## config.mk

```make
export PLATFORM = ihp-sg13g2
export DESIGN_NAME = alu_sequencer
export DESIGN_NICKNAME = d
export VERILOG_FILES = /design/src/rtl/alu_sequencer.sv
export SDC_FILE = /design/constraint.sdc
export NUM_CORES = 1
export LEC_CHECK = 0
export BUFFER_PORTS_ARGS = -buffer_cell sg13g2_buf_1
export CORE_AREA = 20 20 95 135
export DETAILED_ROUTE_END_ITERATION = 7
export DIE_AREA = 0 0 115 155
export PLACE_DENSITY = 0.67
export SKIP_CTS_REPAIR_TIMING = 1
export SLEW_MARGIN = 20
export SYNTH_ARGS = -nofsm -noshare
export SYNTH_HDL_FRONTEND = slang
export SYNTH_SLANG_ARGS = --single-unit
```

## constraint.sdc

```tcl
create_clock -name clk -period 1.1 [get_ports clk]
set_clock_uncertainty 0.2 [all_clocks]
set_input_delay 0.055 -clock clk [delete_from_list [all_inputs] [get_ports clk]]
set_output_delay 0.055 -clock clk [all_outputs]
set_load 0.005 [all_outputs]
```

## src/rtl/alu_sequencer.sv

```systemverilog
// ALU command sequencer: collects operand A, operand B and an opcode from a
// valid/ready stream, runs one ALU cycle, then holds the result until consumed.
module alu_sequencer #(
    parameter int unsigned bits = 8  // datapath width, must be >= 4
) (
    input  logic            clk,
    input  logic            rst_n,
    input  logic [bits-1:0] in_data,
    input  logic            in_valid,
    output logic            in_ready,
    input  logic            abort,
    output logic [bits-1:0] alu_a,
    output logic [bits-1:0] alu_b,
    output logic [3:0]      alu_sel,
    input  logic [bits-1:0] alu_c,
    input  logic            alu_zero,
    output logic [bits-1:0] res_data,
    output logic            res_zero,
    output logic            res_illegal,
    output logic            res_valid,
    input  logic            res_ready,
    output logic [7:0]      op_count,
    output logic            busy
);

    typedef enum logic [2:0] {
        StGetA,
        StGetB,
        StGetOp,
        StExec,
        StResult
    } state_e;

    state_e          state_q, state_d;
    logic [bits-1:0] alu_a_q, alu_a_d;
    logic [bits-1:0] alu_b_q, alu_b_d;
    logic [3:0]      alu_sel_q, alu_sel_d;
    logic [bits-1:0] res_data_q, res_data_d;
    logic            res_zero_q, res_zero_d;
    logic            res_illegal_q, res_illegal_d;
    logic [7:0]      op_count_q, op_count_d;
    logic            xfer;
    logic            sel_legal;

    // Opcodes the ALU actually implements; anything else is flagged but still run.
    always_comb begin
        sel_legal = 1'b0;
        unique case (alu_sel_q)
            4'b0000, 4'b0001, 4'b0010, 4'b0110, 4'b0111: sel_legal = 1'b1;
            default:                                     sel_legal = 1'b0;
        endcase
    end

    // Handshake and status decoded purely from state, never from in_valid.
    always_comb begin
        in_ready = (state_q == StGetA) || (state_q == StGetB) || (state_q == StGetOp);
        busy     = (state_q != StGetA);
        res_valid = (state_q == StResult);
        xfer     = in_valid && in_ready && !abort;
    end

    // Next-state and register updates; abort overrides every other action.
    always_comb begin
        state_d       = state_q;
        alu_a_d       = alu_a_q;
        alu_b_d       = alu_b_q;
        alu_sel_d     = alu_sel_q;
        res_data_d    = res_data_q;
        res_zero_d    = res_zero_q;
        res_illegal_d = res_illegal_q;
        op_count_d    = op_count_q;

        if (abort) begin
            state_d   = StGetA;
            alu_a_d   = '0;
            alu_b_d   = '0;
            alu_sel_d = '0;
        end else begin
            unique case (state_q)
                StGetA: begin
                    if (xfer) begin
                        alu_a_d = in_data;
                        state_d = StGetB;
                    end
                end
                StGetB: begin
                    if (xfer) begin
                        alu_b_d = in_data;
                        state_d = StGetOp;
                    end
                end
                StGetOp: begin
                    if (xfer) begin
                        alu_sel_d = in_data[3:0];
                        state_d   = StExec;
                    end
                end
                StExec: begin
                    res_data_d    = alu_c;
                    res_zero_d    = alu_zero;
                    res_illegal_d = !sel_legal;
                    state_d       = StResult;
                end
                StResult: begin
                    if (res_ready) begin
                        op_count_d = op_count_q + 8'd1;
                        state_d    = StGetA;
                    end
                end
                default: state_d = StGetA;
            endcase
        end
    end

    // State and datapath registers with asynchronous clear.
    always_ff @(posedge clk or negedge rst_n) begin
        if (!rst_n) begin
            state_q       <= StGetA;
            alu_a_q       <= '0;
            alu_b_q       <= '0;
            alu_sel_q     <= '0;
            res_data_q    <= '0;
            res_zero_q    <= 1'b0;
            res_illegal_q <= 1'b0;
            op_count_q    <= '0;
        end else begin
            state_q       <= state_d;
            alu_a_q       <= alu_a_d;
            alu_b_q       <= alu_b_d;
            alu_sel_q     <= alu_sel_d;
            res_data_q    <= res_data_d;
            res_zero_q    <= res_zero_d;
            res_illegal_q <= res_illegal_d;
            op_count_q    <= op_count_d;
        end
    end

    assign alu_a       = alu_a_q;
    assign alu_b       = alu_b_q;
    assign alu_sel     = alu_sel_q;
    assign res_data    = res_data_q;
    assign res_zero    = res_zero_q;
    assign res_illegal = res_illegal_q;
    assign op_count    = op_count_q;

endmodule

```

Word-level counts from Yosys, hierarchy flattened
Cells that the tools add are included.
{"block": "word_totals", "reg_bits": 41, "wordCells": 57, "input_bits": 22}
{"block": "classes", "n_reduce_logical": 20, "add_sub_neg": 1, "n_eq_ne": 12, "n_bitwise": 1, "n_mux": 15}
{"op": "8-bit 2-to-1 mux", "n": 5}
{"op": "3-bit 2-to-1 mux", "n": 5}
{"op": "3-bit one-hot mux with 5 select lines", "n": 1}
{"op": "4-bit 2-to-1 mux", "n": 3}
{"op": "3-bit inequality test (second input constant)", "n": 3}
{"op": "8-bit by 1-bit adder with 8-bit output (second input constant)", "n": 1}
{"op": "4-bit by 3-bit equality test with 1-bit output (second input constant)", "n": 2}
{"op": "2-bit AND reduction", "n": 4}
{"op": "2-bit nonzero test", "n": 4}
{"op": "3-bit by 2-bit equality test with 1-bit output (second input constant)", "n": 2}
{"op": "5-bit OR reduction", "n": 1}
{"op": "4-bit by 1-bit equality test with 1-bit output (second input constant)", "n": 1}
{"op": "4-bit by 2-bit equality test with 1-bit output (second input constant)", "n": 1}
{"op": "4-bit logical NOT", "n": 1}
{"op": "4-bit AND reduction", "n": 1}
{"op": "3-bit by 1-bit equality test with 1-bit output (second input constant)", "n": 1}
{"op": "3-bit equality test (second input constant)", "n": 1}
{"op": "3-bit logical NOT", "n": 1}
{"op": "3-bit by 2-bit inequality test with 1-bit output (second input constant)", "n": 1}
{"op": "3-bit AND reduction", "n": 1}
{"op": "3-bit nonzero test", "n": 1}
{"op": "1-bit logical AND", "n": 2}
{"op": "1-bit logical NOT", "n": 2}
{"op": "1-bit logical OR", "n": 2}
{"op": "2 further kinds", "n": 2}

Logic depth before layout (Yosys ltp)
Gate-level depths: netlist of the first run.
{"block": "depth", "word_depth": 8, "depth_mapped": 6, "ltp_nobuf": 4}

Least setup slack after synthesis of the first run
OpenSTA, ideal clock, no wires.
{"block": "synth_path", "kind": "register to register", "start": "register state_q[0]", "end": "register res_data_q[0] (netlist: res_data[0])", "t_arrival_ns": 0.805, "path_buffers": 1, "path_stages_with_launch": 5, "required_ns": 0.778, "setup_slack_ns": -0.027, "path_cell_list": "dfrbpq_1 -> nand2_1 -> nor3_1 -> buf_2 -> mux2_1"}
{"block": "synth_between", "elab_chain_len": 2}
{"element": "from (decl)", "line": "34", "rtl": "state_e state_q, state_d;"}
{"element": "from (signal assigned)", "line": "118", "rtl": "state_q <= StGetA;"}
{"element": "from (signal assigned)", "line": "127", "rtl": "state_q <= state_d;"}
{"element": "3-bit by 2-bit equality test with 1-bit output", "line": "79", "rtl": "unique case (state_q)"}
{"element": "2-bit AND reduction (no source line)"}
{"element": "to (signal assigned)", "line": "131", "rtl": "res_data_q <= res_data_d;"}
{"element": "to (decl)", "line": "38", "rtl": "logic [bits-1:0] res_data_q, res_data_d;"}
Every way passes these cells.
A chain may end at the register's enable or synchronous reset.

Final worst setup path of the first run
{"block": "layout_path", "start": "register state_q[1]", "end": "register op_count_q[6] (netlist: op_count[6])"}
{"block": "layout_between", "elab_chain_len": 2}
{"element": "3-bit equality test", "line": "79"}
{"element": "3-bit AND reduction (no source line)"}
{"element": "to (signal assigned)", "line": "134", "rtl": "op_count_q <= op_count_d;"}
{"element": "to (decl)", "line": "41", "rtl": "logic [7:0] op_count_q, op_count_d;"}
Every way passes these cells.

==> results of run 1 <==
[worst paths after layout]
path                       slack [ns]     endpoint
max reg2reg                     -0.07  op_count[6]
max in group asynchronous        0.20   state_q[1]
max                             -0.07  op_count[6]
min in group asynchronous        0.30     alu_a[6]
min                             -0.05  op_count[7]
min reg2reg                      0.09  op_count[7]
[cells in the final DEF, fill, tap and decap left out, types with 3 or more instances in the layout]
master	count
buf_2	8
nand2_1	40
buf_1	86
nor3_1	3
buf_4	11
nor2b_1	7
dlygate4sd3_1	21
o21ai_1	3
xnor2_1	6
a21oi_1	19
inv_1	12
dfrbpq_1	39
mux2_1	13
[registers in the layout, summed over array words and instances (netlist names)]
name / flops
state_q: 3
alu_b: 8
alu_sel: 4
res_zero: 1
res_data: 8
op_count: 8
alu_a: 8
res_illegal: 1
[power breakdown]
part	switching (uW)	internal, uW
Sequential	39.9	2180
Combinational	151	183
Clock	344	319
[worst reg2reg max path: cells and delay by family, from the launching register on]
family | cells | stage delay, ns
xor gates and xnor gates | 1 | 0.11
buffers and inverters | 1 | 0.12
DFF | 1 | 0.21
and+or+nand+nor | 3 | 0.42
[per-layer routing]
metal	wire, um	global-route usage, %	vias to the layer above
Metal4	39	0	0
Metal1	-	-	831
Metal5	0	0	-
Metal2	4130	14.4	670
Metal3	2920	8.09	8
[stage by stage]
stage / setup TNS, ns / cells
5_1_grt: -0.877 / 292
3_5_place_dp: -0.208 / 250
4_1_cts: -0.544 / 266
3_3_place_gp: -0.178 / 250
6_report: -0.201 / 292
2_1_floorplan: 0 / 164
[cells in the mapped netlist]
| cell type | instances | area [sq um] |
|---|---|---|
| a21oi_1 | 19 | 172 |
| and2_1 | 3 | 27.2 |
| buf_1 | 4 | 29.0 |
| buf_2 | 1 | 9.07 |
| buf_8 | 2 | 47.2 |
| dfrbpq_1 | 41 | 2010 |
| inv_1 | 5 | 27.2 |
| mux2_1 | 13 | 236 |
| nand2_1 | 41 | 298 |
| nand3_1 | 2 | 18.1 |
| nand3b_1 | 2 | 25.4 |
| nand4_1 | 2 | 21.8 |
| nor2_1 | 3 | 21.8 |
| nor2b_1 | 7 | 63.5 |
| nor2b_2 | 1 | 12.7 |
| nor3_1 | 4 | 36.3 |
| nor4_2 | 1 | 21.8 |
| o21ai_1 | 3 | 27.2 |
| or2_1 | 2 | 18.1 |
| xnor2_1 | 6 | 87.1 |
| xor2_1 | 2 | 29.0 |
[cells by family after synthesis]
kind of cell,count (synthesis)
simple gates,68
flops,41
compound gates,22
mux,13
buf+inv,12
xor+xnor,8
[final cells by class]
cell class,count,area [sq um],share of cell area [%]
Clock buffer,9,131,2.93
Timing Repair Buffer,119,1120,25.0
Sequential cell,41,2010,45.1
Multi-Input combinational cell,111,1130,25.4
Inverter,5,27.2,0.611
Clock inverter,7,38.1,0.855
==> metrics.md, run 1 <==
| Metric | Value |
|---|---|
| Worst Path Buf+Inv | 1 |
| Num ports | 63 |
| Ant diodes | 0 |
| Arrival time at the worst endpoint | 1.08 ns |
| Worst r2r path cells | 5 |
| # rows | 29 |
| Antenna violations before repair | 0 |
| Crit path capture type | flop |
| Fin util | 54.7% |
| Via count | 1509 |
| Hold crit path type | primary input to flop |
| Pre-CTS WS | -0.0347 ns |
| Area of placed instances | 0.00387 sq mm |
| Filler cells | 454 |
| Largest family of logic cells by synthesized area | simple AND/OR/NAND/NOR gates |
| Peak Freq | 855 MHz |
| Chip Width | 115 um |
| WHS Path Cells | 5 |
| Mapped Avg Cell Area | 19.7 sq um |
| Yosys warns | 1 |
| Status | complete, but fails checks |
| Residual DRC | 0 |
| Worst Path Max Fanout | 6 |
| Hold_ws | -0.0492 ns |
| Netlist cell types | 21 |
| Number of global-route vias before repair | 1492 |
| Clk Latency, worst-skew pair | 0.23 ns |
| Detailed Place HPWL | 5490 um |
| Top cell family by delay on the critical path | simple AND/OR/NAND/NOR gates |
| Req. time, crit path | 1.01 ns |
| Multiplexer share of the synthesized area | 7.29% |
| Actual slew at the worst max-slew pin | 0.213 ns |
| Chip height | 155 um |
| Share of layout cells above drive strength 1 | 10.3% |
| Failing checks | negative hold slack, negative setup slack |
| Hold Violations, Final | 1 |
| GP Congestion | 0.499 |
| DRT iter0 DRCs | 57 |
| Root buf cell | buf_4 |
| Post-synthesis xor/xnor area fraction | 3.59% |
| Setup violations, final | 5 |
| Overflow after GRT | 0 |
| Pre-antenna DRT Iters | 4 |
| Port bufs | 62 |
| VDD IR-drop max | 0.00620 V |
| CORE AREA | 0.00816 sq mm |
| Worst Slack Setup Final | -0.0691 ns |
| Via density | 5.17 |
| Simple-Gate Fraction of Synth Area | 17.4% |
| Slowest-stage cell, CP | dfrbpq_2 |
| Die footprint | 0.0178 sq mm |
| Pwr dens | 721 mW/mm^2 |
| Crit path time final | 1.17 ns |
| CP Launch Type | flop |
| Final instance area | 0.00446 sq mm |
| Reg-to-Reg Start | state_q[1] |
| Number of H-tree levels | 3 |
| Total CTS buffers | 9 |
| Seq/Total Area, Yosys | 62.1% |
| All-layer global routing usage | 5.48% |
| Lkg Pwr | 0.257 uW |
| Drt wl/cell | 24.3 um |
| Compound-cell area share of the yosys netlist | 6.17% |
| Final ANT Viol Nets | 0 |
| CTS tree | done |
| Crit. path cell count | 5 |
| Post-synth net total | 186 |
| Cells after Synth | 164 |
| Post-Syn Area | 0.00324 sq mm |
| # Taps | 0 |
| # Max-Cap Violations | 0 |
| Number of synthesized register bits | 41 |
| CP peak stage delay | 0.21 ns |
| Max_slew headroom | 91.5% |
| CTS sink cnt | 41 |
| CP Cell Sequence | or2_1 -> nor4_2 -> buf_1 -> nand3_1 -> xnor2_1 |
| Pins Over Slew Limit | 0 |
| Setup crit start | state_q[1] |
| Fin nets | 309 |
| Pins over their fanout limit | 0 |
| CTS clk-pin slew, worst paths | 0.04 ns |
| Tcrit/Tclk final | 106% |
| Clock buffer depth | 2 |
| Design Power | 3210 uW |
| Largest net degree at the start of global routing | 9 |
| Kind of critical path | flop to flop |
| Wirelength, routed | 7090 um |
| Unrepaired setup endpoints after global routing | true |
| Area delta synth->final | 37.7% |
| First-pass GRT wire length | 10200 um |
| Hold Crit Start | res_ready |
| Initial core utilization | 39.7% |
Note: power is estimated with default switching activity, not from simulation.
==> run 2, diff against run 1 <==
--- a/config.mk
+++ b/config.mk
@@ -5,11 +5,12 @@
 export SDC_FILE = /design/constraint.sdc
 export NUM_CORES = 1
 export LEC_CHECK = 0
+export ABC_AREA = 1
 export BUFFER_PORTS_ARGS = -buffer_cell sg13g2_buf_1
-export CORE_AREA = 20 20 95 135
+export CORE_AREA = 20 20 94 134
 export DETAILED_ROUTE_END_ITERATION = 7
-export DIE_AREA = 0 0 115 155
-export PLACE_DENSITY = 0.67
+export DIE_AREA = 0 0 114 154
+export PLACE_DENSITY = 0.78
 export SKIP_CTS_REPAIR_TIMING = 1
 export SLEW_MARGIN = 20
 export SYNTH_ARGS = -nofsm -noshare
==> run 2 against run 1 <==
Effect of this change:
- the flow still finishes with violations (negative hold slack, negative setup slack)
- sequential cell count is the same
- via count grew 0.86%
- core utilization grew 1.3 points
- sequential power grew 12%
- die area shrank 1.5%
- clock power grew 1%
- largest cell class unchanged
- largest power group unchanged
- register-to-register slack gained 0.06 ns
- critical path type unchanged
==> metrics.md, run 2 <==
| Metric | Value |
|---|---|
| Status | complete, but fails checks (unchanged) |
| Failing checks | negative hold slack, negative setup slack (unchanged) |
| Mapped Avg Cell Area | 18.5 sq um (was 19.7 sq um) |
| CTS tree | done (unchanged) |
| Unrepaired setup endpoints after global routing | true (unchanged) |
| Share of Yosys cell area claimed by the top area cell type | 63.0% (was 62.1%) |
| Reg-to-reg slack, setup | -0.01 ns (was -0.07 ns) |
| Metal2 Use GR | 13.8% (was 14.4%) |
| Num ports | 63 (unchanged) |
| Netlist cell types | 20 (was 21) |
| Drt wl/cell | 23.4 um (was 24.3 um) |
| P_sw | 729 uW (was 535 uW) |
| Clock buffer depth | 2 (unchanged) |
| CTS clk-pin slew, worst paths | 0.05 ns (was 0.04 ns) |
| Share of layout cells above drive strength 1 | 13.9% (was 10.3%) |
| Number of H-tree levels | 3 (unchanged) |
| Pins over their fanout limit | 0 (unchanged) |
| Part of the power in combinational logic | 16.5% (was 10.4%) |
| Final ANT Viol Nets | 0 (unchanged) |
| Design Power | 3780 uW (was 3210 uW) |
| Crit path capture type | flop (unchanged) |
| Slowest-stage cell, CP | dfrbpq_2 (unchanged) |
| Metal3 usage | 7.95% (was 8.09%) |
| Via density | 5.14 (was 5.17) |
| Residual DRC | 0 (unchanged) |
| Fin nets | 313 (was 309) |
| CP peak stage delay | 0.22 ns (was 0.21 ns) |
| Hold crit path type | primary input to flop (unchanged) |
| # Max-Cap Violations | 0 (unchanged) |
| Post-synth net total | 194 (was 186) |
| Sw Ratio | 19.3% (was 16.7%) |
| Worst Path Max Fanout | 6 (unchanged) |
| GR Layer Usage Metal4 | 0% (unchanged) |
| CP dominant cell by count | nor2_2 |
| CORE AREA | 0.00805 sq mm (was 0.00816 sq mm) |
| Post-Syn Area | 0.00319 sq mm (was 0.00324 sq mm) |
| Fin util | 56.0% (was 54.7%) |
| Number of global-route vias before repair | 1470 (was 1492) |
| Most frequent cell after synthesis | dfrbpq_1 |
| Top cell family by delay on the critical path | simple AND/OR/NAND/NOR gates (unchanged) |
| Max_slew headroom | 93.1% (was 91.5%) |
| Area delta synth->final | 41.5% (was 37.7%) |
| Setup violations, final | 4 (was 5) |
| Root buf cell | buf_4 (unchanged) |
| Overflow after GRT | 0 (unchanged) |
| Worst Path Buf+Inv | 1 (unchanged) |
| Hold_ws | -0.0658 ns (was -0.0492 ns) |
| Via count | 1522 (was 1509) |
| Setup crit start | state_q[0] (was state_q[1]) |
| All-layer global routing usage | 5.28% (was 5.48%) |
| Detailed Place HPWL | 5140 um (was 5490 um) |
| CP Launch Type | flop (unchanged) |
| Tcrit/Tclk final | 101% (was 106%) |
| Die footprint | 0.0176 sq mm (was 0.0178 sq mm) |
| Gr busiest metal | Metal2 (unchanged) |
| Seq/Total Area, Yosys | 63.0% (was 62.1%) |
| Total CTS buffers | 9 (unchanged) |
| Cells after Synth | 172 (was 164) |
| Largest cells by area after synthesis | dfrbpq_1 63%, mux2_1 7.4%, nand2_1 5.9% (was dfrbpq_1 62%, nand2_1 9.2%, mux2_1 7.3%) |
| Pins Over Slew Limit | 0 (unchanged) |
| Arrival time at the worst endpoint | 1.02 ns (was 1.08 ns) |
| Cell taking the most area after synthesis | dfrbpq_1 (unchanged) |
| Worst flop-to-flop path endpoint | op_count[3] (was op_count[6]) |
| Hold Violations, Final | 1 (unchanged) |
| Peak Freq | 900 MHz (was 855 MHz) |
| Kind of critical path | flop to flop (unchanged) |
| GP Congestion | 0.521 (was 0.499) |
| Clock power frac | 17.8% (was 20.7%) |
| Filler cells | 440 (was 454) |
| Reg-to-Reg Start | state_q[0] (was state_q[1]) |
| Chip height | 154 um (was 155 um) |
| Yosys warns | 1 (unchanged) |
| Lkg Pwr | 0.251 uW (was 0.257 uW) |
| Ant diodes | 0 (unchanged) |
| Crit. path cell count | 6 (was 5) |
| Actual slew at the worst max-slew pin | 0.172 ns (was 0.213 ns) |
| # rows | 29 (unchanged) |
| Crit path to | op_count[3] (was op_count[6]) |
| Most common cell after layout, fill and taps aside | buf_1 (unchanged) |
| Number of synthesized register bits | 41 (unchanged) |
| Initial core utilization | 39.6% (was 39.7%) |
| Most frequent cells in the layout | 80 x buf_1, 38 x dfrbpq_1, 32 x inv_1 (was 86 x buf_1, 40 x nand2_1, 39 x dfrbpq_1) |
| Antenna violations before repair | 0 (unchanged) |
| VDD IR-drop max | 0.00831 V (was 0.00620 V) |
| Main synth FF type | dfrbpq_1 (unchanged) |
| # Taps | 0 (unchanged) |
| Port bufs | 62 (unchanged) |
| Worst Slack Setup Final | -0.0116 ns (was -0.0691 ns) |
| CTS sink cnt | 41 (unchanged) |
| Worst r2r path cells | 6 (was 5) |
| Clk Latency, worst-skew pair | 0.23 ns (about the same) |
| Flop pwr share | 65.7% (was 69.0%) |
| Commonest cells post-synth | 41 x dfrbpq_1, 26 x nand2_1, 25 x inv_1, 20 x o21ai_1, 13 x mux2_1 (was 41 x dfrbpq_1, 41 x nand2_1, 19 x a21oi_1, 13 x mux2_1, 7 x nor2b_1) |
| Req. time, crit path | 1.01 ns (about the same) |
| Crit path time final | 1.11 ns (was 1.17 ns) |
| CP Cell Sequence | nor2_2 -> nand4_1 -> buf_2 -> nor2_2 -> nand2_2 -> a21oi_2 (was or2_1 -> nor4_2 -> buf_1 -> nand3_1 -> xnor2_1) |
| Pwr dens | 839 mW/mm^2 (was 721 mW/mm^2) |
| Chip Width | 114 um (was 115 um) |
| Largest net degree at the start of global routing | 9 (unchanged) |
| DRT iter0 DRCs | 51 (was 57) |
| Wirelength, routed | 6930 um (was 7090 um) |
| P_int | 3050 uW (was 2680 uW) |
| Pre-antenna DRT Iters | 4 (unchanged) |
| First-pass GRT wire length | 9670 um (was 10200 um) |
-- run 2: layout make-up --
type,instances,area [sq um],share of cell area (%)
clock buffers,9,131,2.90
flip-flops and latches,41,2010,44.7
clock inverters,7,38.1,0.845
inverters,26,143,3.18
repair buffers,113,1130,25.0
multi-input cells,100,1050,23.4
-- run 2: cell families (layout without fill, tap and decap cells) --
logic type	after synthesis	count (layout)	share of synthesized area [%]
buffers and inverters	31	155	5.87
XOR/XNOR	4	4	1.82
AND/OR/NAND/NOR	60	60	15.3
AO/OA/AOI/OAI	23	23	6.60
multiplexers	13	13	7.40
flip-flops	41	41	63.0
-- run 2: routing by layer --
metal,vias to the layer above,part of all wire (%),wire length (um)
Metal5,-,0,0
Metal4,0,0.84,58
Metal3,15,40,2780
Metal2,679,59,4090
Metal1,828,-,-
-- run 2: worst min path at each step --
stage,from,end,slack [ns],depth (start not counted)
after floorplan,rst_n,alu_a[0],-0.05,0
after global placement,in_data[4],alu_b[4],0.04,3
after detailed placement,in_data[5],alu_b[5],0.04,3
after CTS,in_data[4],alu_b[4],-0.21,3
after global routing,abort,state_q[0],-0.06,4
final,abort,state_q[0],-0.07,4
-- run 2: power by group through the flow --
stage | logic [uW] | clock network [uW] | registers [uW]
after floorplan | 241 | 0 | 2510
final | 622 | 673 | 2480
after global placement | 556 | 0 | 2490
after global routing | 699 | 741 | 2500
after detailed placement | 563 | 0 | 2500
after CTS | 567 | 687 | 2480
-- run 2: worst register-to-register path, delay by kind of cell (launching register included) --
kind,cells,stage delay (ns)
and+or+nand+nor,4,0.37
DFF,1,0.22
buffers and inverters,1,0.15
AOI/OAI and AO/OA,1,0.06
-- run 2: through the flow --
| stage | area, sq um | std cells | TNS [ns] | setup slack, ns |
|---|---|---|---|---|
| 2_1_floorplan | 3190 | 172 | -0.0106 | -0.0106 |
| 5_1_grt | 4510 | 296 | -0.989 | -0.0716 |
| 3_3_place_gp | 3870 | 253 | -0.114 | -0.0292 |
| 6_report | 4510 | 296 | -0.0280 | -0.0116 |
| 4_1_cts | 4040 | 269 | -0.355 | -0.0789 |
| 3_5_place_dp | 3870 | 253 | -0.158 | -0.0573 |
==> run 3, diff against run 2 <==
--- a/config.mk
+++ b/config.mk
@@ -6,11 +6,13 @@
 export NUM_CORES = 1
 export LEC_CHECK = 0
 export ABC_AREA = 1
-export BUFFER_PORTS_ARGS = -buffer_cell sg13g2_buf_1
+export BUFFER_PORTS_ARGS = -buffer_cell sg13g2_buf_2
 export CORE_AREA = 20 20 94 134
+export CTS_CLUSTER_DIAMETER = 120
 export DETAILED_ROUTE_END_ITERATION = 7
 export DIE_AREA = 0 0 114 154
 export PLACE_DENSITY = 0.78
+export RECOVER_POWER = 100
 export SKIP_CTS_REPAIR_TIMING = 1
 export SLEW_MARGIN = 20
 export SYNTH_ARGS = -nofsm -noshare
==> run 3 against run 2 <==
Effect of this change:
- the flow still finishes with violations (negative hold slack, negative setup slack)
- fmax fell by 3.9%
- combinational power rose by 1%
- non-clock buffer count rose by 1
- highest routed layer unchanged
- register-to-register slack got worse by 0.04 ns
==> metrics.md, run 3 (synthesized netlist as in run 2, its figures left out) <==
| Metric | Value |
|---|---|
| Fin nets | 314 (was 313) |
| Design Power | 3780 uW (about the same) |
| Chip height | 154 um (unchanged) |
| Residual DRC | 0 (unchanged) |
| CP Cell Sequence | nor2_2 -> nand2_2 -> o21ai_1 -> buf_4 -> nand3_1 -> o21ai_1 (was nor2_2 -> nand4_1 -> buf_2 -> nor2_2 -> nand2_2 -> a21oi_2) |
| Antenna violations before repair | 0 (unchanged) |
| Sw Ratio | 19.2% (was 19.3%) |
| Kind of critical path | flop to flop (unchanged) |
| Clock buffer depth | 2 (unchanged) |
| GP Congestion | 0.520 (was 0.521) |
| Hold Violations, Final | 2 (was 1) |
| Setup crit start | state_q[2] (was state_q[0]) |
| CORE AREA | 0.00805 sq mm (unchanged) |
| Arrival time at the worst endpoint | 1.05 ns (was 1.02 ns) |
| Part of the power in combinational logic | 16.7% (was 16.5%) |
| Worst Path Max Fanout | 8 (was 6) |
| Die footprint | 0.0176 sq mm (unchanged) |
| Crit path time final | 1.16 ns (was 1.11 ns) |
| Ant diodes | 0 (unchanged) |
| Worst Path Buf+Inv | 1 (unchanged) |
| Most frequent cells in the layout | 63 x buf_1, 38 x dfrbpq_1, 32 x inv_1 (was 80 x buf_1, 38 x dfrbpq_1, 32 x inv_1) |
| Tcrit/Tclk final | 105% (was 101%) |
| Number of global-route vias before repair | 1393 (was 1470) |
| CTS clk-pin slew, worst paths | 0.04 ns (was 0.05 ns) |
| DRT iter0 DRCs | 64 (was 51) |
| # Max-Cap Violations | 0 (unchanged) |
| CP dominant cell by count | o21ai_1 (was nor2_2) |
| Overflow after GRT | 0 (unchanged) |
| Drt wl/cell | 24.1 um (was 23.4 um) |
| CTS tree | done (unchanged) |
| Total CTS buffers | 9 (unchanged) |
| Unrepaired setup endpoints after global routing | true (unchanged) |
| Max_slew headroom | 91.0% (was 93.1%) |
| Slowest-stage cell, CP | dfrbpq_2 (unchanged) |
| Clock power frac | 17.6% (was 17.8%) |
| Placed Cells | 252 (was 253) |
| Crit path capture type | flop (unchanged) |
| Via density | 5.09 (was 5.14) |
| Pre-antenna DRT Iters | 4 (unchanged) |
| Flop pwr share | 65.7% (about the same) |
| Number of H-tree levels | 3 (unchanged) |
| Port bufs | 62 (unchanged) |
| Pins over their fanout limit | 0 (unchanged) |
| Clk Latency, worst-skew pair | 0.22 ns (was 0.23 ns) |
| # rows | 29 (unchanged) |
| CP peak stage delay | 0.22 ns (about the same) |
| Final ANT Viol Nets | 0 (unchanged) |
| Via count | 1511 (was 1522) |
| Most common cell after layout, fill and taps aside | buf_1 (unchanged) |
| Pwr dens | 844 mW/mm^2 (was 839 mW/mm^2) |
| Pins Over Slew Limit | 0 (unchanged) |
| Area delta synth->final | 40.6% (was 41.5%) |
| First-pass GRT wire length | 10000 um (was 9670 um) |
| CTS sink cnt | 41 (unchanged) |
| Hold crit path type | primary input to flop (unchanged) |
| Peak Freq | 865 MHz (was 900 MHz) |
| Largest net degree at the start of global routing | 9 (unchanged) |
| P_int | 3050 uW (about the same) |
| Initial core utilization | 39.6% (unchanged) |
| Detailed Place HPWL | 5420 um (was 5140 um) |
| P_sw | 728 uW (was 729 uW) |
| VDD IR-drop max | 0.0148 V (was 0.00831 V) |
| Num ports | 63 (unchanged) |
| Share of layout cells above drive strength 1 | 18.5% (was 13.9%) |
| All-layer global routing usage | 5.54% (was 5.28%) |
| Reg-to-Reg Start | state_q[2] (was state_q[0]) |
| Status | complete, but fails checks (unchanged) |
| Final cell count without fillers | 297 (was 296) |
| Hold Crit Start | abort (unchanged) |
| Wirelength, routed | 7160 um (was 6930 um) |
| Chip Width | 114 um (unchanged) |
| Setup TNS | -0.360 ns (was -0.0280 ns) |
| Top cell family by delay on the critical path | simple AND/OR/NAND/NOR gates (unchanged) |
| CP Launch Type | flop (unchanged) |
| Lkg Pwr | 0.246 uW (was 0.251 uW) |
| Failing checks | negative hold slack, negative setup slack (unchanged) |
| Hold_ws | -0.0300 ns (was -0.0658 ns) |
| Req. time, crit path | 1.00 ns (was 1.01 ns) |
| Root buf cell | buf_4 (unchanged) |
| Actual slew at the worst max-slew pin | 0.225 ns (was 0.172 ns) |
| # Taps | 0 (unchanged) |
| Worst Slack Setup Final | -0.0566 ns (was -0.0116 ns) |
| Setup violations, final | 8 (was 4) |
## run 3: changes by cell type in the layout (fill, tap and decap cells not counted), sizes merged
cell,before,now
dlygate4sd3,21,22
## run 3: area by class of cell
cell class / instances / area, sq um
fillers: 469 / 3570
flip-flops and latches: 41 / 2010
repair buffers: 114 / 1110
multi-input cells: 100 / 1040
inverters: 26 / 143
clock buffers: 9 / 131
clock inverters: 7 / 38.1
## run 3: path summary, 6_finish.rpt
path                          endpoint  slack [ns]  cells past startpoint
max                           alu_a[7]       -0.06                      6
min                         state_q[0]       -0.03                      5
max reg2reg                   alu_a[7]       -0.06                      6
min reg2reg                   alu_b[5]        0.10                      2
max in group asynchronous   state_q[2]        0.13                      3
min in group asynchronous  op_count[4]        0.28                      2
## run 3: power by group through the flow
| stage | clock network (uW) | logic (uW) | registers [uW] |
|---|---|---|---|
| CTS | 681 | 621 | 2490 |
| detailed placement | 0 | 616 | 2510 |
| finish | 666 | 631 | 2490 |
| floorplan | 0 | 241 | 2510 |
| global route | 740 | 706 | 2500 |
| global placement | 0 | 605 | 2500 |
## run 3: tightest hold or removal path, stage by stage
cell	delay, ns
buf_2	0.07
nor2_1	0.06
buf_1	0.07
nand2_1	0.03
o21ai_1	0.06
## run 3: metal layers
layer | GRT usage (%) | wire [um] | vias to the layer above
Metal5 | 0 | 0 | -
Metal4 | 0 | 59 | 0
Metal3 | 7.70 | 2780 | 14
Metal2 | 15.3 | 4320 | 661
Metal1 | - | - | 836
## run 3: per-stage QoR
| stage | util (%) | cell area, sq um | hold WS [ns] | setup WS [ns] |
|---|---|---|---|---|
| 2_1_floorplan | - | 3190 | -0.0480 | -0.0106 |
| 3_3_place_gp | 48.3 | 3890 | 0.0365 | -0.0493 |
| 3_5_place_dp | 48.3 | 3890 | 0.0381 | -0.0684 |
| 4_1_cts | 50.4 | 4060 | -0.210 | -0.0850 |
| 5_1_grt | 55.6 | 4480 | -0.0337 | -0.124 |
| 6_report | 55.6 | 4480 | -0.0300 | -0.0566 |
